Note: the PDK is modified. The flow below ran on ASAP7 with modified .lib files, in which the cells' delays, pin capacitances and power were randomly rescaled. The results are therefore not those of the original ASAP7. The other PDK files (.lef, .gds, wire RC) are unchanged.

## config.mk

```make
export PLATFORM = asap7
export DESIGN_NAME = core_lsu_wport
export DESIGN_NICKNAME = d
export VERILOG_FILES = /design/src/rtl/core_lsu_wport.sv
export SDC_FILE = /design/constraint.sdc
export NUM_CORES = 1
export LEC_CHECK = 0
export BUFFER_PORTS_ARGS = -buffer_cell BUFx2_ASAP7_75t_R
export CAP_MARGIN = 30
export CORE_ASPECT_RATIO = 0.6
export CORE_MARGIN = 1.2
export CORE_UTILIZATION = 50
export CORNER = WC
export DETAILED_ROUTE_END_ITERATION = 10
export PLACE_DENSITY_LB_ADDON = 0.25
export SETUP_SLACK_MARGIN = 10.0
export SLEW_MARGIN = 20
export SYNTH_ARGS = -nofsm -noshare
export SYNTH_HDL_FRONTEND = slang
export SYNTH_SLANG_ARGS = --single-unit
export WC_NLDM_LIB_FILES = /design/modified/asap7sc7p5t_AO_RVT_SS_nldm_211120.lib /design/modified/asap7sc7p5t_INVBUF_RVT_SS_nldm_220122.lib /design/modified/asap7sc7p5t_OA_RVT_SS_nldm_211120.lib /design/modified/asap7sc7p5t_SIMPLE_RVT_SS_nldm_211120.lib /design/modified/asap7sc7p5t_SEQ_RVT_SS_nldm_220123.lib
```

## constraint.sdc

```tcl
# times in ps, capacitances in fF
create_clock -name clk -period 677 [get_ports clk]
set_input_delay 203.1 -clock clk [delete_from_list [all_inputs] [get_ports clk]]
set_output_delay 203.1 -clock clk [all_outputs]
set_load 2 [all_outputs]
```

## src/rtl/core_lsu_wport.sv

```systemverilog
// Dcache write port and refill engine: write-through store buffer, line refill, uncached read, invalidate.
// Optional DCACHE_REFILL_EARLY_READY_EN returns the critical word during the burst instead of at tag write.
module core_lsu_wport #(
    parameter int WAY_CNT    = 2,
    parameter int WBUF_DEPTH = 4
) (
    input  logic                   clk,
    input  logic                   rst_n,
    input  logic                   refill_req_i,
    input  logic                   uc_read_req_i,
    input  logic                   hit_write_i,
    input  logic                   miss_write_i,
    input  logic                   uc_write_i,
    input  logic                   inv_req_i,
    input  logic [31:0]            addr_i,
    input  logic [1:0]             size_i,
    input  logic [WAY_CNT-1:0]     wsel_i,
    input  logic [3:0]             wstrb_i,
    input  logic [31:0]            wdata_i,
    output logic                   read_ready_o,
    output logic [31:0]            rdata_o,
    output logic                   uop_ready_o,
    output logic                   uc_write_ready_o,
    output logic                   wbuf_full_o,
    output logic [9:0]             data_waddr_o,
    output logic [WAY_CNT*4-1:0]   data_we_o,
    output logic [31:0]            data_wdata_o,
    output logic [7:0]             tag_waddr_o,
    output logic [WAY_CNT-1:0]     tag_we_o,
    output logic [20:0]            tag_wdata_o,
    output logic                   bus_req_o,
    output logic                   bus_we_o,
    output logic [31:0]            bus_addr_o,
    output logic [1:0]             bus_size_o,
    output logic [1:0]             bus_len_o,
    output logic [31:0]            bus_wdata_o,
    output logic [3:0]             bus_wstrb_o,
    input  logic                   bus_ready_i,
    input  logic                   bus_rvalid_i,
    input  logic [31:0]            bus_rdata_i,
    input  logic                   bus_rlast_i
);

    localparam int VW = (WAY_CNT > 1) ? $clog2(WAY_CNT) : 1;
    localparam int AW = (WBUF_DEPTH > 1) ? $clog2(WBUF_DEPTH) : 1;
    localparam int CW = $clog2(WBUF_DEPTH + 1);

    typedef enum logic [2:0] {
        IDLE, DRAIN, RD_REQ, RD_DATA, TAG_WR, UC_REQ, UC_DATA, INV
    } state_e;

    typedef struct packed {
        logic [31:0] addr;
        logic [1:0]  size;
        logic [3:0]  strb;
        logic [31:0] wdata;
    } wbuf_entry_t;

    state_e            state_q, state_d;
    logic [CW-1:0]     count_q, count_d;
    logic [AW-1:0]     wr_ptr_q, wr_ptr_d;
    logic [AW-1:0]     rd_ptr_q, rd_ptr_d;
    logic [VW-1:0]     victim_q, victim_d;
    logic [1:0]        beat_q, beat_d;
`ifndef DCACHE_REFILL_EARLY_READY_EN
    logic [31:0]       rdata_q, rdata_d;
`endif

    wbuf_entry_t       wbuf_q [WBUF_DEPTH];
    wbuf_entry_t       enq_entry;
    wbuf_entry_t       head;
    logic              full, empty, enq, deq, wr_phase;

    assign full      = (count_q == CW'(WBUF_DEPTH));
    assign empty     = (count_q == '0);
    assign wr_phase  = (state_q == IDLE) || (state_q == DRAIN);
    assign head      = wbuf_q[rd_ptr_q];
    assign enq_entry = '{addr: addr_i, size: size_i, strb: wstrb_i, wdata: wdata_i};
    // Stores enqueue whatever the FSM is doing; the full check also guards against an illegal hit store.
    assign enq       = rst_n && (hit_write_i || miss_write_i || uc_write_i) && !full;
    assign deq       = wr_phase && !empty && bus_ready_i;

    assign uc_write_ready_o = !full;
    assign wbuf_full_o      = full;

    always_comb begin
        count_d  = count_q;
        wr_ptr_d = wr_ptr_q;
        rd_ptr_d = rd_ptr_q;
        if (enq && !deq) count_d = count_q + CW'(1);
        else if (deq && !enq) count_d = count_q - CW'(1);
        if (enq) wr_ptr_d = (wr_ptr_q == AW'(WBUF_DEPTH - 1)) ? '0 : wr_ptr_q + AW'(1);
        if (deq) rd_ptr_d = (rd_ptr_q == AW'(WBUF_DEPTH - 1)) ? '0 : rd_ptr_q + AW'(1);
    end

    always_comb begin
        state_d  = state_q;
        victim_d = victim_q;
        beat_d   = beat_q;
`ifndef DCACHE_REFILL_EARLY_READY_EN
        rdata_d  = rdata_q;
`endif
        unique case (state_q)
            IDLE: begin
                if (inv_req_i) state_d = INV;
                else if (refill_req_i || uc_read_req_i) state_d = DRAIN;
            end
            DRAIN: begin
                if (empty) begin
                    if (refill_req_i) state_d = RD_REQ;
                    else if (uc_read_req_i) state_d = UC_REQ;
                    else state_d = IDLE;
                end
            end
            RD_REQ: begin
                beat_d = '0;
                if (bus_ready_i) state_d = RD_DATA;
            end
            RD_DATA: begin
                if (bus_rvalid_i) begin
                    beat_d = beat_q + 2'd1;
`ifndef DCACHE_REFILL_EARLY_READY_EN
                    if (beat_q == addr_i[3:2]) rdata_d = bus_rdata_i;
`endif
                    if (bus_rlast_i) state_d = TAG_WR;
                end
            end
            TAG_WR: begin
                victim_d = (victim_q == VW'(WAY_CNT - 1)) ? '0 : victim_q + VW'(1);
                state_d  = IDLE;
            end
            UC_REQ: if (bus_ready_i) state_d = UC_DATA;
            UC_DATA: if (bus_rvalid_i) state_d = IDLE;
            INV: state_d = IDLE;
            default: state_d = IDLE;
        endcase
    end

    always_ff @(posedge clk or negedge rst_n) begin
        if (!rst_n) begin
            state_q  <= IDLE;
            count_q  <= '0;
            wr_ptr_q <= '0;
            rd_ptr_q <= '0;
            victim_q <= '0;
            beat_q   <= '0;
`ifndef DCACHE_REFILL_EARLY_READY_EN
            rdata_q  <= '0;
`endif
        end else begin
            state_q  <= state_d;
            count_q  <= count_d;
            wr_ptr_q <= wr_ptr_d;
            rd_ptr_q <= rd_ptr_d;
            victim_q <= victim_d;
            beat_q   <= beat_d;
`ifndef DCACHE_REFILL_EARLY_READY_EN
            rdata_q  <= rdata_d;
`endif
        end
    end

    always_ff @(posedge clk) begin
        if (enq) wbuf_q[wr_ptr_q] <= enq_entry;
    end

    // Refill beats own the data RAM port; the pipeline is stalled during refill so hit stores do not collide.
    always_comb begin
        data_waddr_o = '0;
        data_we_o    = '0;
        data_wdata_o = '0;
        if (state_q == RD_DATA && bus_rvalid_i) begin
            data_waddr_o = {addr_i[11:4], beat_q};
            data_wdata_o = bus_rdata_i;
            for (int unsigned w = 0; w < WAY_CNT; w++) begin
                if (victim_q == VW'(w)) data_we_o[w*4 +: 4] = 4'hF;
            end
        end else if (rst_n && hit_write_i) begin
            data_waddr_o = addr_i[11:2];
            data_wdata_o = wdata_i;
            for (int unsigned w = 0; w < WAY_CNT; w++) begin
                if (wsel_i[w]) data_we_o[w*4 +: 4] = wstrb_i;
            end
        end
    end

    always_comb begin
        tag_waddr_o = '0;
        tag_we_o    = '0;
        tag_wdata_o = '0;
        if (state_q == INV) begin
            tag_waddr_o = addr_i[11:4];
            tag_we_o    = '1;
        end else if (state_q == TAG_WR) begin
            tag_waddr_o = addr_i[11:4];
            tag_wdata_o = {1'b1, addr_i[31:12]};
            for (int unsigned w = 0; w < WAY_CNT; w++) begin
                if (victim_q == VW'(w)) tag_we_o[w] = 1'b1;
            end
        end
    end

    always_comb begin
        bus_req_o   = 1'b0;
        bus_we_o    = 1'b0;
        bus_addr_o  = '0;
        bus_size_o  = '0;
        bus_len_o   = '0;
        bus_wdata_o = '0;
        bus_wstrb_o = '0;
        if (wr_phase && !empty) begin
            bus_req_o   = 1'b1;
            bus_we_o    = 1'b1;
            bus_addr_o  = head.addr;
            bus_size_o  = head.size;
            bus_wdata_o = head.wdata;
            bus_wstrb_o = head.strb;
        end else if (state_q == RD_REQ) begin
            bus_req_o  = 1'b1;
            bus_addr_o = {addr_i[31:4], 4'b0};
            bus_size_o = 2'd2;
            bus_len_o  = 2'd3;
        end else if (state_q == UC_REQ) begin
            bus_req_o  = 1'b1;
            bus_addr_o = addr_i;
            bus_size_o = size_i;
        end
    end

    always_comb begin
        read_ready_o = 1'b0;
        rdata_o      = '0;
        uop_ready_o  = (rst_n && miss_write_i && !full) || (state_q == TAG_WR) || (state_q == INV);
        if (state_q == UC_DATA && bus_rvalid_i) begin
            read_ready_o = 1'b1;
            rdata_o      = bus_rdata_i;
        end
`ifdef DCACHE_REFILL_EARLY_READY_EN
        if (state_q == RD_DATA && bus_rvalid_i && beat_q == addr_i[3:2]) begin
            read_ready_o = 1'b1;
            rdata_o      = bus_rdata_i;
        end
`else
        if (state_q == TAG_WR) begin
            read_ready_o = 1'b1;
            rdata_o      = rdata_q;
        end
`endif
    end

endmodule

```

## asap7_excerpts/config.mk

```make
# Excerpt of asap7/config.mk
# A value set with ?= is a default, which the design's own settings replace.
export DONT_USE_CELLS          = *x1p*_ASAP7* *xp*_ASAP7*
export DONT_USE_CELLS          += SDF* ICG*
export IO_PLACER_H             ?= M4
export IO_PLACER_V             ?= M5
export MIN_ROUTING_LAYER       ?= M2
export MIN_CLK_ROUTING_LAYER   ?= M4
export MAX_ROUTING_LAYER       ?= M7
```

## asap7_excerpts/tech.lef

```lef
# Excerpt of asap7/lef/asap7_tech_1x_201209.lef
LAYER M2
  TYPE ROUTING ;
  DIRECTION HORIZONTAL ;
  WIDTH 0.018 ;
  PITCH 0.045 0.036 ;
END M2
LAYER M3
  TYPE ROUTING ;
  DIRECTION VERTICAL ;
  PITCH 0.036 ;
  WIDTH 0.018 ;
END M3
LAYER M4
  TYPE ROUTING ;
  DIRECTION HORIZONTAL ;
  PITCH 0.048 ;
  WIDTH 0.024 ;
END M4
LAYER M5
  TYPE ROUTING ;
  DIRECTION VERTICAL ;
  PITCH 0.048 ;
  WIDTH 0.024 ;
END M5
LAYER M6
  TYPE ROUTING ;
  DIRECTION HORIZONTAL ;
  PITCH 0.064 ;
  WIDTH 0.032 ;
END M6
LAYER M7
  TYPE ROUTING ;
  DIRECTION VERTICAL ;
  PITCH 0.064 ;
  WIDTH 0.032 ;
  TYPE ROUTING ;
  DIRECTION VERTICAL ;
END M7
# Excerpt of asap7/lef/asap7sc7p5t_28_R_1x_220121a.lef
SITE asap7sc7p5t
  CLASS CORE ;
  SIZE 0.054 BY 0.270 ;
END asap7sc7p5t
```

## asap7_excerpts/setRC.tcl

```tcl
# Excerpt of asap7/setRC.tcl
# kohm/um and fF/um, for estimates until the routed wires are extracted.
set_layer_rc -layer M2 -resistance 4.62311E-02 -capacitance 1.84542E-01
set_layer_rc -layer M3 -resistance 3.63251E-02 -capacitance 1.53955E-01
set_layer_rc -layer M4 -resistance 2.03083E-02 -capacitance 1.89434E-01
set_layer_rc -layer M5 -resistance 1.93005E-02 -capacitance 1.71593E-01
set_layer_rc -layer M6 -resistance 1.18619E-02 -capacitance 1.76146E-01
set_layer_rc -layer M7 -resistance 1.25311E-02 -capacitance 1.47030E-01
set_wire_rc -signal -resistance 3.23151E-02 -capacitance 1.73323E-01
set_wire_rc -clock -resistance 5.13971E-02 -capacitance 1.44549E-01
```

## asap7_excerpts/modified/cells.lib

```liberty
/* modified .lib: these are not the original PDK's values */
/* Excerpt of the modified library that the flow read. It holds, for a selection of cell families,
   the type with the most instances after synthesis of run 1. It also covers part of the worst setup
   path after layout of run 1. Some of that path's arcs have their delay table, with only the index
   points near the path's slews and loads. The other tables are samples, cut to their first index
   points. Units and nominal conditions, the same in each file, are given once. Everything else is
   left out. */
/* /design/modified/asap7sc7p5t_AO_RVT_SS_nldm_211120.lib (modified) */
library (asap7sc7p5t_AO_RVT_SS_nldm_211120) {
  delay_model : table_lookup;
  capacitive_load_unit (1,ff);
  leakage_power_unit : "1pW";
  time_unit : "1ps";
  voltage_unit : "1V";
  input_threshold_pct_fall : 50;
  input_threshold_pct_rise : 50;
  nom_voltage : 0.63;
  output_threshold_pct_fall : 50;
  output_threshold_pct_rise : 50;
  slew_lower_threshold_pct_fall : 10;
  slew_lower_threshold_pct_rise : 10;
  slew_upper_threshold_pct_fall : 90;
  slew_upper_threshold_pct_rise : 90;
  lu_table_template (delay_template_7x7_x1) {
    variable_1 : input_net_transition;
    variable_2 : total_output_net_capacitance;
  }
  power_lut_template (power_template_7x7_x1) {
    variable_1 : input_transition_time;
    variable_2 : total_output_net_capacitance;
  }
  cell (AO21x1_ASAP7_75t_R) {
    area : 0.08748;
    leakage_power () {
      value : 1627.48;
    }
    pin (Y) {
      direction : output;
      function : "(A1 * A2) + (B)";
      timing () {
        related_pin : "A2";
        timing_sense : positive_unate;
        timing_type : combinational;
        cell_fall (delay_template_7x7_x1) {
          index_1 ("10, 20, 40");
          index_2 ("0.72, 1.44");
          values ( \
            "21.7638, 25.1113", \
            "23.872, 27.2117", \
            "28.0701, 31.3655" \
          );
        }
      }
      internal_power () {
        related_pin : "B";
        when : "(!A1 * !A2)";
        rise_power (power_template_7x7_x1) {
          index_1 ("5, 10");
          index_2 ("0.72, 1.44");
          values ( \
            "0.101558, 0.104889", \
            "0.0986161, 0.102077" \
          );
        }
      }
    }
    pin (A1) {
      direction : input;
      capacitance : 0.463055;
    }
    pin (A2) {
      direction : input;
      capacitance : 0.475427;
    }
    pin (B) {
      direction : input;
      capacitance : 0.476227;
    }
  }
}
/* /design/modified/asap7sc7p5t_INVBUF_RVT_SS_nldm_220122.lib (modified) */
library (asap7sc7p5t_INVBUF_RVT_SS_nldm_211120) {
  lu_table_template (delay_template_7x7_x1) {
    variable_1 : input_net_transition;
    variable_2 : total_output_net_capacitance;
  }
  cell (BUFx12f_ASAP7_75t_R) {
    area : 0.26244;
    pin (Y) {
      direction : output;
      function : "A";
      timing () {
        related_pin : "A";
        timing_sense : positive_unate;
        timing_type : combinational;
        cell_fall (delay_template_7x7_x1) {
          index_1 ("10, 20, 40");
          index_2 ("23.04, 46.08");
          values ( \
            "38.6683, 50.0168", \
            "42.5615, 53.9341", \
            "50.2901, 61.6843" \
          );
        }
      }
    }
    pin (A) {
      direction : input;
      capacitance : 1.69712;
    }
  }
  cell (BUFx2_ASAP7_75t_R) {
    area : 0.0729;
    leakage_power () {
      value : 2093.35;
    }
    pin (Y) {
      direction : output;
      function : "A";
    }
    pin (A) {
      direction : input;
      capacitance : 0.39507;
    }
  }
  cell (BUFx6f_ASAP7_75t_R) {
    area : 0.1458;
    pin (Y) {
      direction : output;
      function : "A";
      timing () {
        related_pin : "A";
        timing_sense : positive_unate;
        timing_type : combinational;
        cell_fall (delay_template_7x7_x1) {
          index_1 ("10, 20, 40");
          index_2 ("2.88, 5.76");
          values ( \
            "28.1109, 31.7938", \
            "31.9771, 35.7337", \
            "39.6146, 43.3968" \
          );
        }
      }
    }
    pin (A) {
      direction : input;
      capacitance : 0.873007;
    }
  }
  cell (INVx1_ASAP7_75t_R) {
    area : 0.04374;
    leakage_power () {
      value : 961.735;
    }
    pin (Y) {
      direction : output;
      function : "!A";
      timing () {
        related_pin : "A";
        timing_sense : negative_unate;
        timing_type : combinational;
        cell_rise (delay_template_7x7_x1) {
          index_1 ("5, 10, 20");
          index_2 ("0.72, 1.44, 2.88");
          values ( \
            "9.73731, 14.3308, 23.4011", \
            "11.4714, 16.0966, 25.1773", \
            "14.9058, 19.6282, 28.7293" \
          );
        }
      }
    }
    pin (A) {
      direction : input;
      capacitance : 0.578766;
    }
  }
}
/* /design/modified/asap7sc7p5t_OA_RVT_SS_nldm_211120.lib (modified) */
library (asap7sc7p5t_OA_RVT_SS_nldm_211120) {
  lu_table_template (delay_template_7x7_x1) {
    variable_1 : input_net_transition;
    variable_2 : total_output_net_capacitance;
  }
  cell (OA211x2_ASAP7_75t_R) {
    area : 0.11664;
    leakage_power () {
      value : 2087.59;
    }
    pin (Y) {
      direction : output;
      function : "(A1 * B * C) + (A2 * B * C)";
      timing () {
        related_pin : "A1";
        timing_sense : positive_unate;
        timing_type : combinational;
        cell_rise (delay_template_7x7_x1) {
          index_1 ("5, 10, 20");
          index_2 ("1.44, 2.88");
          values ( \
            "37.0772, 43.4712", \
            "38.437, 44.8153", \
            "41.339, 47.736" \
          );
        }
      }
    }
    pin (A1) {
      direction : input;
      capacitance : 0.352964;
    }
    pin (A2) {
      direction : input;
      capacitance : 0.375494;
    }
    pin (B) {
      direction : input;
      capacitance : 0.284655;
    }
    pin (C) {
      direction : input;
      capacitance : 0.292622;
    }
  }
}
/* /design/modified/asap7sc7p5t_SIMPLE_RVT_SS_nldm_211120.lib (modified) */
library (asap7sc7p5t_SIMPLE_RVT_SS_nldm_211120) {
  lu_table_template (delay_template_7x7_x1) {
    variable_1 : input_net_transition;
    variable_2 : total_output_net_capacitance;
  }
  power_lut_template (power_template_7x7_x1) {
    variable_1 : input_transition_time;
    variable_2 : total_output_net_capacitance;
  }
  cell (AND3x1_ASAP7_75t_R) {
    area : 0.08748;
    leakage_power () {
      value : 1975.22;
    }
    pin (Y) {
      direction : output;
      function : "(A * B * C)";
    }
    pin (A) {
      direction : input;
      capacitance : 0.488315;
    }
    pin (B) {
      direction : input;
      capacitance : 0.454908;
    }
    pin (C) {
      direction : input;
      capacitance : 0.454205;
    }
  }
  cell (AND3x4_ASAP7_75t_R) {
    area : 0.20412;
    pin (Y) {
      direction : output;
      function : "(A * B * C)";
      timing () {
        related_pin : "A";
        timing_sense : positive_unate;
        timing_type : combinational;
        cell_fall (delay_template_7x7_x1) {
          index_1 ("20, 40, 80");
          index_2 ("2.88, 5.76");
          values ( \
            "42.3982, 47.8697", \
            "50.2117, 55.664", \
            "63.8026, 69.4242" \
          );
        }
      }
    }
    pin (A) {
      direction : input;
      capacitance : 0.827389;
    }
    pin (B) {
      direction : input;
      capacitance : 0.79;
    }
    pin (C) {
      direction : input;
      capacitance : 0.818356;
    }
  }
  cell (NAND2x1_ASAP7_75t_R) {
    area : 0.08748;
    leakage_power () {
      value : 979.104;
    }
    pin (Y) {
      direction : output;
      function : "(!A) + (!B)";
      timing () {
        related_pin : "A";
        timing_sense : negative_unate;
        timing_type : combinational;
        cell_rise (delay_template_7x7_x1) {
          index_1 ("5, 10");
          index_2 ("0.72, 1.44");
          values ( \
            "15.7, 20.6783", \
            "17.4246, 22.4456" \
          );
        }
      }
    }
    pin (A) {
      direction : input;
      capacitance : 0.906401;
    }
    pin (B) {
      direction : input;
      capacitance : 0.905955;
    }
  }
  cell (NOR2x1_ASAP7_75t_R) {
    area : 0.08748;
    leakage_power () {
      value : 1176.7;
    }
    pin (Y) {
      direction : output;
      function : "(!A * !B)";
      timing () {
        related_pin : "A";
        timing_sense : negative_unate;
        timing_type : combinational;
        cell_rise (delay_template_7x7_x1) {
          index_1 ("5, 10, 20");
          index_2 ("0.72, 1.44, 2.88");
          values ( \
            "15.3392, 20.4543, 30.5729", \
            "17.1345, 22.2875, 32.4477", \
            "20.2424, 25.434, 35.6559" \
          );
        }
      }
      internal_power () {
        related_pin : "B";
        rise_power (power_template_7x7_x1) {
          index_1 ("5, 10");
          index_2 ("0.72, 1.44");
          values ( \
            "0.1719, 0.174402", \
            "0.167292, 0.170292" \
          );
        }
      }
    }
    pin (A) {
      direction : input;
      capacitance : 0.723958;
    }
    pin (B) {
      direction : input;
      capacitance : 0.735854;
    }
  }
  cell (OR2x2_ASAP7_75t_R) {
    area : 0.08748;
    leakage_power () {
      value : 2474.82;
    }
    pin (Y) {
      direction : output;
      function : "(A) + (B)";
    }
    pin (A) {
      direction : input;
      capacitance : 0.41627;
    }
    pin (B) {
      direction : input;
      capacitance : 0.428402;
    }
  }
  cell (OR4x1_ASAP7_75t_R) {
    area : 0.10206;
    pin (Y) {
      direction : output;
      function : "(A) + (B) + (C) + (D)";
      timing () {
        related_pin : "C";
        timing_sense : positive_unate;
        timing_type : combinational;
        cell_fall (delay_template_7x7_x1) {
          index_1 ("5, 10, 20, 40");
          index_2 ("1.44, 2.88");
          values ( \
            "61.5347, 71.5446", \
            "62.5144, 72.5087", \
            "64.3575, 74.355", \
            "67.7752, 77.7846" \
          );
        }
      }
    }
    pin (A) {
      direction : input;
      capacitance : 0.487509;
    }
    pin (B) {
      direction : input;
      capacitance : 0.448694;
    }
    pin (C) {
      direction : input;
      capacitance : 0.445151;
    }
    pin (D) {
      direction : input;
      capacitance : 0.461952;
    }
  }
  cell (TIEHIx1_ASAP7_75t_R) {
    area : 0.04374;
    leakage_power () {
      value : 0.82382;
    }
    pin (H) {
      direction : output;
      function : "1";
    }
  }
  cell (XNOR2x2_ASAP7_75t_R) {
    area : 0.16038;
    leakage_power () {
      value : 2558.37;
    }
    pin (Y) {
      direction : output;
      function : "(A * B) + (!A * !B)";
      timing () {
        related_pin : "A";
        timing_sense : positive_unate;
        timing_type : combinational;
        when : "B";
        cell_rise (delay_template_7x7_x1) {
          index_1 ("5, 10");
          index_2 ("1.44, 2.88");
          values ( \
            "37.382, 44.2809", \
            "38.9334, 45.8347" \
          );
        }
      }
    }
    pin (A) {
      direction : input;
      capacitance : 0.884147;
    }
    pin (B) {
      direction : input;
      capacitance : 0.841615;
    }
  }
}
/* /design/modified/asap7sc7p5t_SEQ_RVT_SS_nldm_220123.lib (modified) */
library (asap7sc7p5t_SEQ_RVT_SS_nldm_220123) {
  lu_table_template (delay_template_7x7) {
    variable_1 : input_net_transition;
    variable_2 : total_output_net_capacitance;
  }
  power_lut_template (passive_power_template_7x1) {
    variable_1 : input_transition_time;
  }
  cell (DFFASRHQNx1_ASAP7_75t_R) {
    area : 0.37908;
    pin (QN) {
      direction : output;
      function : "IQN";
      timing () {
        related_pin : "CLK";
        timing_sense : non_unate;
        timing_type : rising_edge;
        cell_fall (delay_template_7x7) {
          index_1 ("10, 20, 40, 80");
          index_2 ("1.44, 2.88");
          values ( \
            "65.9172, 76.14", \
            "68.5654, 78.7918", \
            "73.5365, 83.7698", \
            "81.4939, 91.728" \
          );
        }
      }
    }
    pin (CLK) {
      direction : input;
      capacitance : 0.329826;
    }
    pin (D) {
      direction : input;
      capacitance : 0.401136;
    }
    pin (RESETN) {
      direction : input;
      capacitance : 0.535059;
    }
    pin (SETN) {
      direction : input;
      capacitance : 0.780072;
    }
    ff (IQN,IQNN) {
      clear : "!SETN";
      clocked_on : "CLK";
      next_state : "!D";
      preset : "!RESETN";
    }
  }
  cell (DFFHQNx1_ASAP7_75t_R) {
    area : 0.2916;
    leakage_power () {
      value : 2109.32;
    }
    pin (QN) {
      direction : output;
      function : "IQN";
    }
    pin (CLK) {
      direction : input;
      capacitance : 0.339445;
      internal_power () {
        when : "(!D * !QN)";
        fall_power (passive_power_template_7x1) {
          index_1 ("5, 10");
          values ( \
            "0.555101, 0.552515" \
          );
        }
      }
    }
    pin (D) {
      direction : input;
      capacitance : 0.398792;
    }
    ff (IQN,IQNN) {
      clocked_on : "CLK";
      next_state : "!D";
    }
  }
}
```

Results with the modified .lib:
# Use of the excerpt's cells after synthesis of run 1
[synth_cells_by_type]
columns = ["lib_cell", "n", "area_um2"]
rows = [
  ["AO21x1", 370, 32.368],
  ["NOR2x1", 319, 27.906],
  ["DFFHQNx1", 280, 81.648],
  ["INVx1", 186, 8.136],
  ["NAND2x1", 145, 12.685],
  ["OA211x2", 144, 16.796],
  ["BUFx2", 135, 9.842],
  ["AND3x1", 49, 4.287],
  ["DFFASRHQNx1", 45, 17.059],
  ["BUFx12f", 15, 3.937],
  ["XNOR2x2", 7, 1.123],
  ["OR2x2", 5, 0.437],
  ["OR4x1", 3, 0.306],
  ["BUFx6f", 1, 0.146],
  ["TIEHIx1", 1, 0.044],
  ["other types (19)", 252, 25.748],
  ["total", 1957, 242.465],
]

# Slew, load and delay along the final worst setup path of run 1
# With extracted wires. A load is pins plus wire; the timer also models wire resistance, so a delay can differ from the table's value at that load.
[layout_launch]
path_type = "register to output"
launch_clk_at_ps = 133.4
[layout_path_arcs]
columns = ["lib_cell", "pins", "edges", "input_wire_delay_ps", "input_slew_ps", "load_fF", "arc_delay_ps", "out_arrival_ps"]
rows = [
  ["DFFASRHQNx1", "CLK -> QN", "rise -> fall", 0.0, 22.1, 2.05, 73.4, 206.8],
  ["BUFx6f", "A -> Y", "fall -> fall", 0.1, 37.6, 4.66, 40.9, 247.8],
  ["OR4x1", "C -> Y", "fall -> fall", 0.4, 17.7, 1.81, 66.4, 314.7],
  ["BUFx12f", "A -> Y", "fall -> fall", 0.1, 33.9, 26.26, 43.5, 358.3],
  ["AND3x4", "A -> Y", "fall -> fall", 17.4, 65.3, 2.49, 58.0, 433.7],
  ["AO21x1", "A2 -> Y", "fall -> fall", 0.2, 18.8, 1.10, 25.3, 459.2],
  ["BUFx6f", "A -> Y", "fall -> fall", 0.1, 14.1, 2.25, 28.8, 488.1],
]
[layout_capture]
arrival_ps = 488.4
required_ps = 473.9
path_slack_ps = -14.5

Results with the modified .lib:
==> results of run 1 <==
-- power breakdown --
part / internal [mW] / switching [mW] / total [mW]
combinational: 1.02 / 0.583 / 1.60
sequential: 1.08 / 0.156 / 1.23
clock: 0.256 / 0.131 / 0.387
-- cells by family (layout without fill, tap and decap cells) --
group	after synthesis	count (layout)
other	1	45
AOI/OAI and AO/OA	656	656
and+or+nand+nor	573	573
buffers and inverters	392	622
DFF	325	325
xor gates and xnor gates	10	10
-- cell type report --
| class | instances | area (um^2) |
|---|---|---|
| Tie cell | 45 | 1.97 |
| Multi-Input combinational cell | 1239 | 117 |
| Fill cell | 2454 | 194 |
| Tap cell | 156 | 4.55 |
| Clock inverter | 5 | 0.642 |
| Clock buffer | 31 | 7.68 |
| Sequential cell | 325 | 98.7 |
| Inverter | 187 | 8.35 |
| Timing Repair Buffer | 399 | 40.8 |
-- state kept, by name, indices dropped and copies added, names as in the netlist --
signal    flops
wr_ptr_q      2
rd_ptr_q      2
count_q       3
victim_q      1
wbuf_q      280
beat_q        2
rdata_q      32
state_q       3
-- cell usage after synthesis (2+ instances only) --
cell,number,share of area (%)
AND2x2,41,1.5
AND3x1,49,1.8
AND4x1,4,0.17
AO21x1,370,13
AO21x2,27,1.1
AO22x1,32,1.7
AOI21x1,2,0.096
BUFx12f,15,1.6
BUFx2,135,4.1
BUFx3,51,1.8
BUFx4f,3,0.14
DFFASRHQNx1,45,7.0
DFFHQNx1,280,34
INVx1,186,3.4
NAND2x1,145,5.2
NOR2x1,319,12
OA211x2,144,6.9
OA21x2,75,3.2
OAI21x1,2,0.096
OR2x2,5,0.18
OR3x1,4,0.14
OR4x1,3,0.13
XNOR2x2,7,0.46
XOR2x2,3,0.20
-- per-layer routing --
| metal | up-vias | share of wire [%] | track usage (%) |
|---|---|---|---|
| M4 | 261 | 10 | 2.84 |
| M3 | 1174 | 44 | 20.3 |
| M1 | 6874 | - | - |
| M6 | 0 | 0.052 | 0 |
| M2 | 9683 | 41 | 27.2 |
| M7 | - | 0 | 0 |
| M5 | 2 | 4.5 | 2.66 |
-- path summary, 6_finish.rpt --
path	from	end	slack (ps)
worst max-delay path	state_q[0]	data_we_o[7]	-14
worst min-delay path	beat_q[0]	beat_q[0]	69
worst max register to register	state_q[2]	rdata_q[6]	157
worst min register to register	beat_q[0]	beat_q[0]	69
max in group asynchronous	rst_n	rdata_q[8]	507
min in group asynchronous	rst_n	rdata_q[21]	126
-- critical path, cell delays in order, from the launching register on --
cell,delay (ps)
DFFASRHQNx1,73
BUFx6f,41
OR4x1,66
BUFx12f,43
AND3x4,58
AO21x1,25
BUFx6f,29
-- layout by cell type, fill, tap and decap left out, drive strengths merged --
cell type	count
INV	191
OAI22	1
OA211	144
XOR2	3
CKINVDC	1
AND3	49
NAND3	1
AND2	41
AO221	1
AO22	32
AOI21	2
DFFHQN	280
DFFASRHQN	45
XNOR2	7
BUF	430
OR5	1
OR4	3
OA21	75
AND4	4
AO32	1
OR2	5
OA22	1
TIEHI	45
OAI21	2
OR3	4
NOR2	319
AO21	397
NAND2	146
-- repair_timing --
| item | 4_1_cts | 5_1_grt |
|---|---|---|
| cloned | 8 | 9 |
| pin swaps | 0 | 21 |
| resized for setup | 69 | 99 |
| setup endpoints to repair | 149 | 174 |
| hold buffers | 0 | 0 |
| setup buffers | 10 | 6 |
==> qor.txt, run 1 <==
Adder-Cell Fraction of Synth Area - 0%
Leak - 3400 nW
CTS HTree Levels - 1
CTS tree - done
outcome - complete, but fails checks
WL per Instance - 2.42 um
Final Cell Area - 280 um^2
Mapped Cells - 1957
drt drc - 0
Post-synth top flop - DFFHQNx1
core utilization of the finished layout - 59.0%
Post-DP HPWL - 3830 um
Hold Crit Depth - 1
Compound-Gate Fraction of Synth Area - 26.7%
row cnt - 62
Power Density - 11500 nW/um^2
hold crit path type - reg -> reg
WP data arrival - 488 ps
mapped cell area - 242 um^2
M3 WL - 2550 um
Initial Utilization - 51.1%
Total Power - 3.22 mW
Setup TNS - -361 ps
Ant. Diodes - 0
Max rail drop VDD - 5130 uV
XOR/XNOR share of the synthesized area - 0.661%
RSZ-0062 raised after global routing - yes
final WL - 5780 um
Slew headroom - 55.5%
Placer Congestion - 0.573
drt first pass iters - 4
kind of critical path - reg -> out
Synth Register Bits - 325
Max Fanout on Critical Path - 38
share of layout cells above drive strength 1 - 33.8%
pin count of the biggest net entering global routing - 71
full die area - 600 um^2
cts bufs inserted - 20
wire length on M2 - 2360 um
vias in the first global route - 15800
endpoint type of the worst setup path - output port
nets@finish - 2332
Placed Instance Area - 261 um^2
Synth warnings - 1
Post-Synthesis Mean Instance Area - 0.124 um^2
worst clock skew - 11.0 ps
Netlist cell types - 34
Place WS - -6.90 ps
Slew Limit Fails - 0
Longest Clk Path Bufs - 3
failing checks - negative setup slack
Slew @ Worst Pin - 142 ps
gr usage total - 10.8%
first-pass GRT wire length - 8570 um
max_cap viols - 0
Die Span X - 30.8 um
Achievable Freq - 1.45 GHz
post-synthesis sequential area ratio - 40.7%
placed cell count - 2318
final-report setup violation count - 62
Clock Tree Root - BUFx8
fin worst setup slack - -14.5 ps
R2R depth - 9
clock slew at reported path FFs - 23 ps
GRT Residual Overflow - 0
Post-synth ARST share - 13.8%
P&R area growth vs syn - 15.5%
simple-gate share of the synthesized area - 20.8%
post-route insts no fill - 2387
Critical Path RT - 474 ps
vias per cell - 7.54
minimum clock period - 691 ps
CTS sink count - 325
Detail Route M4 WL - 600 um
die height - 19.5 um
Vias - 18000
Final Hold Vio Count - 0
Routed Antenna Nets - 0
Core Box Area - 475 um^2
# port buffers - 305
first-iteration detailed-routing DRC count - 516
Startpoint Class - flop
main combinational cell family by area after synthesis - compound AO/OA/AOI/OAI gates
Hold WS - 69.4 ps
IO Count - 306
Final Cycle Share - 102%
Worst-Skew Late Latency - 134 ps
Note: power is estimated with default switching activity, not from simulation.
==> inputs of run 2 (changes only) <==
REMOVE_ABC_BUFFERS = 1   (was not set)
TNS_END_PERCENT = 100   (was not set)
Results with the modified .lib:
==> run 2 against run 1 <==
Against the previous run:
- the flow still finishes with violations (negative setup slack)
- design area is 0.90% higher
- final cell count is 0.38% higher
- largest cell class unchanged
- first-iteration DRC count is 26% lower
- largest power group unchanged
- wire length is 0.14% higher
- total power is 2.0% higher
- combinational power is 6% higher
- global-route usage hardly changed
- count of clock-buffer cells in the layout is 4 lower
- non-clock buffer count is 9 higher
- sequential share of layout area is 0.31 points lower
==> qor.txt, run 2 (synthesis gave the netlist of run 1 again) <==
row cnt - 62
fin worst setup slack - -10.6 ps
failing checks - negative setup slack
Routed Antenna Nets - 0
Vias - 17900
Slew headroom - 52.8%
WP buf/inv - 4
endpoint type of the worst setup path - output port
gr usage total - 10.8%
CP top delay family - buffers and inverters
most common cell after layout, fill and taps aside - AO21x1
Total Power - 3.28 mW
Leak - 3470 nW
Max rail drop VDD - 4700 uV
Core Box Area - 475 um^2
Longest Clk Path Bufs - 3
minimum clock period - 688 ps
Critical Path RT - 474 ps
most frequent cells in the layout - AO21x1 (370), NOR2x1 (319), DFFHQNx1 (280)
first-pass GRT wire length - 8610 um
P&R area growth vs syn - 16.6%
Slew Limit Fails - 0
Logic pwr share - 51.6%
routing usage on M3 - 22.1%
outcome - complete, but fails checks
clock share of power - 10.9%
Placer Congestion - 0.552
post-route insts no fill - 2396
Largest register FFs - 280
Slew @ Worst Pin - 151 ps
Power Internal - 2.40 mW
Initial Utilization - 51.1%
Power Density - 11600 nW/um^2
WL per Instance - 2.41 um
Slowest-stage cell, CP - OR4x2
drt first pass iters - 4
full die area - 600 um^2
Startpoint Class - input port
share of layout cells above drive strength 1 - 34.0%
WP data arrival - 484 ps
pin count of the biggest net entering global routing - 51
GRT Residual Overflow - 0
Place WS - -22.1 ps
Achievable Freq - 1.45 GHz
max incr delay on CP - 91 ps
Final Cycle Share - 102%
hold crit path type - reg -> reg
vias in the first global route - 16100
Final Hold Vio Count - 0
final-report setup violation count - 53
CTS sink count - 325
Post-DP HPWL - 3690 um
vias per cell - 7.46
cts bufs inserted - 19
Clock Tree Root - BUFx8
nets@finish - 2344
Largest regs - wbuf_q: 280 flops, rdata_q: 32 flops
CTS HTree Levels - 1
Switching Share - 26.8%
M2 usage - 25.5%
Post-CTS Hold Buffers - 0
worst clock skew - 11.5 ps
Placed Instance Area - 262 um^2
Max Fanout on Critical Path - 7
RSZ-0062 raised after global routing - yes
drt drc - 0
die height - 19.5 um
Reg with most FFs - wbuf_q
Final Cell Area - 283 um^2
core utilization of the finished layout - 59.6%
P_sw - 0.881 mW
IO Count - 306
final WL - 5790 um
placed cell count - 2322
kind of critical path - in -> out
grt M4 use - 2.80%
Worst-Skew Late Latency - 133 ps
clock slew at reported path FFs - 24 ps
max_cap viols - 0
Ant. Diodes - 0
worst path cell trace - BUFx3 > INVx2 > OR4x2 > BUFx4f > AND3x1 > AO21x1 > BUFx2
# port buffers - 305
register share of total power - 37.4%
Most Used Layer, Global Route - M2
first-iteration detailed-routing DRC count - 381
Die Span X - 30.8 um
CTS tree - done
==> run 2: changes by cell type in the layout (fill, tap and decap cells not counted), sizes merged <==
cell	before	now
OA211	144	146
BUF	430	435
CKINVDC	1	0
INV	191	193
AOI21	2	3
==> run 2: what timing repair did <==
item                       in CTS  in global routing
gates cloned                   13                  9
resized for setup             128                 83
setup endpoints to repair     120                157
pin swaps                      10                 16
setup buffers                  15                  5
==> run 2: layer usage <==
metal | wire length, um | part of all wire, %
M2 | 2290 | 40
M3 | 2710 | 47
M4 | 559 | 9.7
M5 | 218 | 3.8
M6 | 0 | 0
M7 | 0 | 0
==> run 2: worst paths after layout <==
check | from | to | cells after the start | slack (ps)
min in group asynchronous | rst_n | rdata_q[18] | 2 | 127
setup reg to reg | state_q[1] | rdata_q[17] | 9 | 195
max in group asynchronous | rst_n | rdata_q[24] | 2 | 500
setup / recovery | bus_rvalid_i | data_wdata_o[27] | 7 | -11
hold reg to reg | beat_q[0] | beat_q[0] | 1 | 67
hold / removal | beat_q[0] | beat_q[0] | 1 | 67
==> run 2: power groups by stage <==
stage               Combinational, mW  Sequential (mW)  Clock, mW
floorplan                        1.17             1.27          0
global placement                 1.45             1.24          0
detailed placement               1.46             1.25          0
CTS                              1.64             1.23      0.363
global route                     1.77             1.24      0.376
finish                           1.70             1.23      0.359
==> run 2: area by class of cell <==
type                    instances  area (um^2)
fillers                      2466          192
multi-input cells            1242          118
flip-flops and latches        325         98.7
repair buffers                408         43.8
inverters                     187         8.35
clock buffers                  27         6.98
well taps                     156         4.55
tie cells                      45         1.97
clock inverters                 5        0.306
repair inverters                1       0.0583
==> run 2: worst reg2reg max path, delay by kind of cell, from the launching register on <==
kind / cells / stage delay [ps]
DFF: 1 / 73
AOI/OAI and AO/OA: 1 / 27
and+or+nand+nor: 3 / 189
buffers and inverters: 5 / 182
==> run 2: metrics by stage <==
stage / TNS, ps / hold slack, ps
floorplan: -171295 / 63.2
global placement: -178 / 66.2
detailed placement: -303 / 67.5
CTS: -291 / 67.3
global route: -1755 / 70.0
finish: -237 / 67.0
==> inputs of run 3 (changes only) <==
==> constraint.sdc (replaced) <==
# times in ps, capacitances in fF
create_clock -name clk -period 677 [get_ports clk]
set_input_delay 33.85 -clock clk [delete_from_list [all_inputs] [get_ports clk]]
set_output_delay 33.85 -clock clk [all_outputs]
set_load 2 [all_outputs]
Results with the modified .lib:
==> run 3 against run 2 <==
Against the previous run:
- the flow now finishes without violations
- core utilization rose by 1.9 points
- flip-flop and latch count is the same
- fmax increased by 9.4%
- via count rose by 5.2%
- clock skew shrank 0.067 ps
- first-iteration DRC count is 9.7% lower
- non-clock buffer count increased by 284
==> qor.txt, run 3 (synthesis gave the netlist of run 1 again) <==
Slew headroom - 31.7%
hold_sp - addr_i[23]
Ant. Diodes - 0
gr usage total - 10.9%
minimum clock period - 628 ps
WL per Instance - 2.09 um
Leak - 3290 nW
Startpoint Class - flop
Fillers - 2462
hold crit path type - in -> reg
vias in the first global route - 17500
CTS tree - done
post-CTS setup repair buffer count - 0
post-route insts no fill - 2680
CTS HTree Levels - 1
kind of critical path - reg -> out
full die area - 600 um^2
Vias - 18800
worst clock skew - 11.5 ps
Core Box Area - 475 um^2
WP data arrival - 594 ps
Power Density - 10800 nW/um^2
Final Hold Vio Count - 0
Slew @ Worst Pin - 218 ps
clock slew at reported path FFs - 23 ps
Reg with most FFs - wbuf_q
Placer Congestion - 0.546
Largest register FFs - 280
R2R depth - 8
most common cell after layout, fill and taps aside - BUFx2
first-iteration detailed-routing DRC count - 344
drt first pass iters - 4
Final Cycle Share - 92.8%
Slew Limit Fails - 0
cts bufs inserted - 20
P&R area growth vs syn - 20.3%
die height - 19.5 um
Reg-to-Reg Start - state_q[1]
IO Count - 306
Die Span X - 30.8 um
nets@finish - 2625
core utilization of the finished layout - 61.5%
outcome - complete, no violations
CP startpoint - state_q[2]
placed cell count - 2287
RSZ-0062 raised after global routing - no
most frequent cells in the layout - BUFx2 (664), AO21x1 (370), NOR2x1 (319)
Max Fanout on Critical Path - 24
Routed Antenna Nets - 0
Critical Path RT - 643 ps
R2R Path End - rdata_q[15]
drt drc - 0
Post-DP HPWL - 3440 um
GRT Residual Overflow - 0
final WL - 5610 um
# port buffers - 305
pin count of the biggest net entering global routing - 91
Clock Tree Root - BUFx8
CTS sink count - 325
Achievable Freq - 1.59 GHz
share of layout cells above drive strength 1 - 41.0%
CP endpoint - read_ready_o
row cnt - 62
first-pass GRT wire length - 8740 um
Max rail drop VDD - 4550 uV
Largest regs - wbuf_q: 280 flops, rdata_q: 32 flops
endpoint type of the worst setup path - output port
final-report setup violation count - 0
max_cap viols - 0
Worst-Skew Late Latency - 135 ps
vias per cell - 7.01
r2r setup slk - 133 ps
Longest Clk Path Bufs - 3
Initial Utilization - 51.1%
## run 3: changes by cell type in the layout (fill, tap and decap cells not counted), sizes merged
cell,before,now
BUF,435,723
OA211,146,144
INV,193,192
AOI21,3,2
## run 3: critical path, cell delays in order (launching register included)
cell	delay [ps]
DFFASRHQNx1	112
INVx1	66
AND4x1	117
BUFx6f	70
OR2x2	42
BUFx2	34
## run 3: timing repair
| item | in CTS | in global routing |
|---|---|---|
| hold buffers | 346 | 7 |
| resized for setup | 0 | 1 |
| endpoints found under the hold margin | 343 | 12 |
| endpoints found under the setup margin | 0 | 16 |
## run 3: worst min path at each step
stage | end | slack, ps | cells past startpoint
after floorplan | beat_q[0] | 14 | 0
after global placement | beat_q[0] | 66 | 1
after detailed placement | beat_q[0] | 69 | 1
after CTS | wbuf_q[1][6] | 0.03 | 4
after global routing | wbuf_q[2][1] | 0.2 | 4
final | wbuf_q[0][61] | 4 | 4
## run 3: area by class of cell
type,count,area (um^2),share of cell area [%]
repair buffers,692,53.6,18.4
well taps,156,4.55,1.56
clock inverters,5,0.379,0.130
clock buffers,31,7.55,2.59
flip-flops and latches,325,98.7,33.8
inverters,187,8.22,2.82
multi-input cells,1239,117,40.0
tie cells,45,1.97,0.675
## run 3: routing by layer
layer / wire, um / global-route usage, % / vias to the layer above
M1: - / - / 7460
M2: 2180 / 25.5 / 9936
M3: 2670 / 22.2 / 1138
M4: 545 / 2.70 / 256
M5: 214 / 2.29 / 0
M6: 0 / 0 / 0
M7: 0 / 0 / -
## run 3: power by group
group	internal (mW)	switching, mW
Combinational	0.975	0.561
Clock	0.250	0.129
Sequential	1.07	0.161
## run 3: per-stage QoR
stage	hold slack [ps]	total power, mW	setup WS, ps	area (um^2)	setup TNS (ps)
2_1_floorplan	13.5	2.44	-592	226	-130076
3_3_place_gp	66.0	2.65	194	257	0
3_5_place_dp	69.0	2.66	183	257	0
4_1_cts	0.0306	3.14	35.9	290	0
5_1_grt	0.227	3.26	28.4	292	0
6_report	4.38	3.15	48.7	292	0
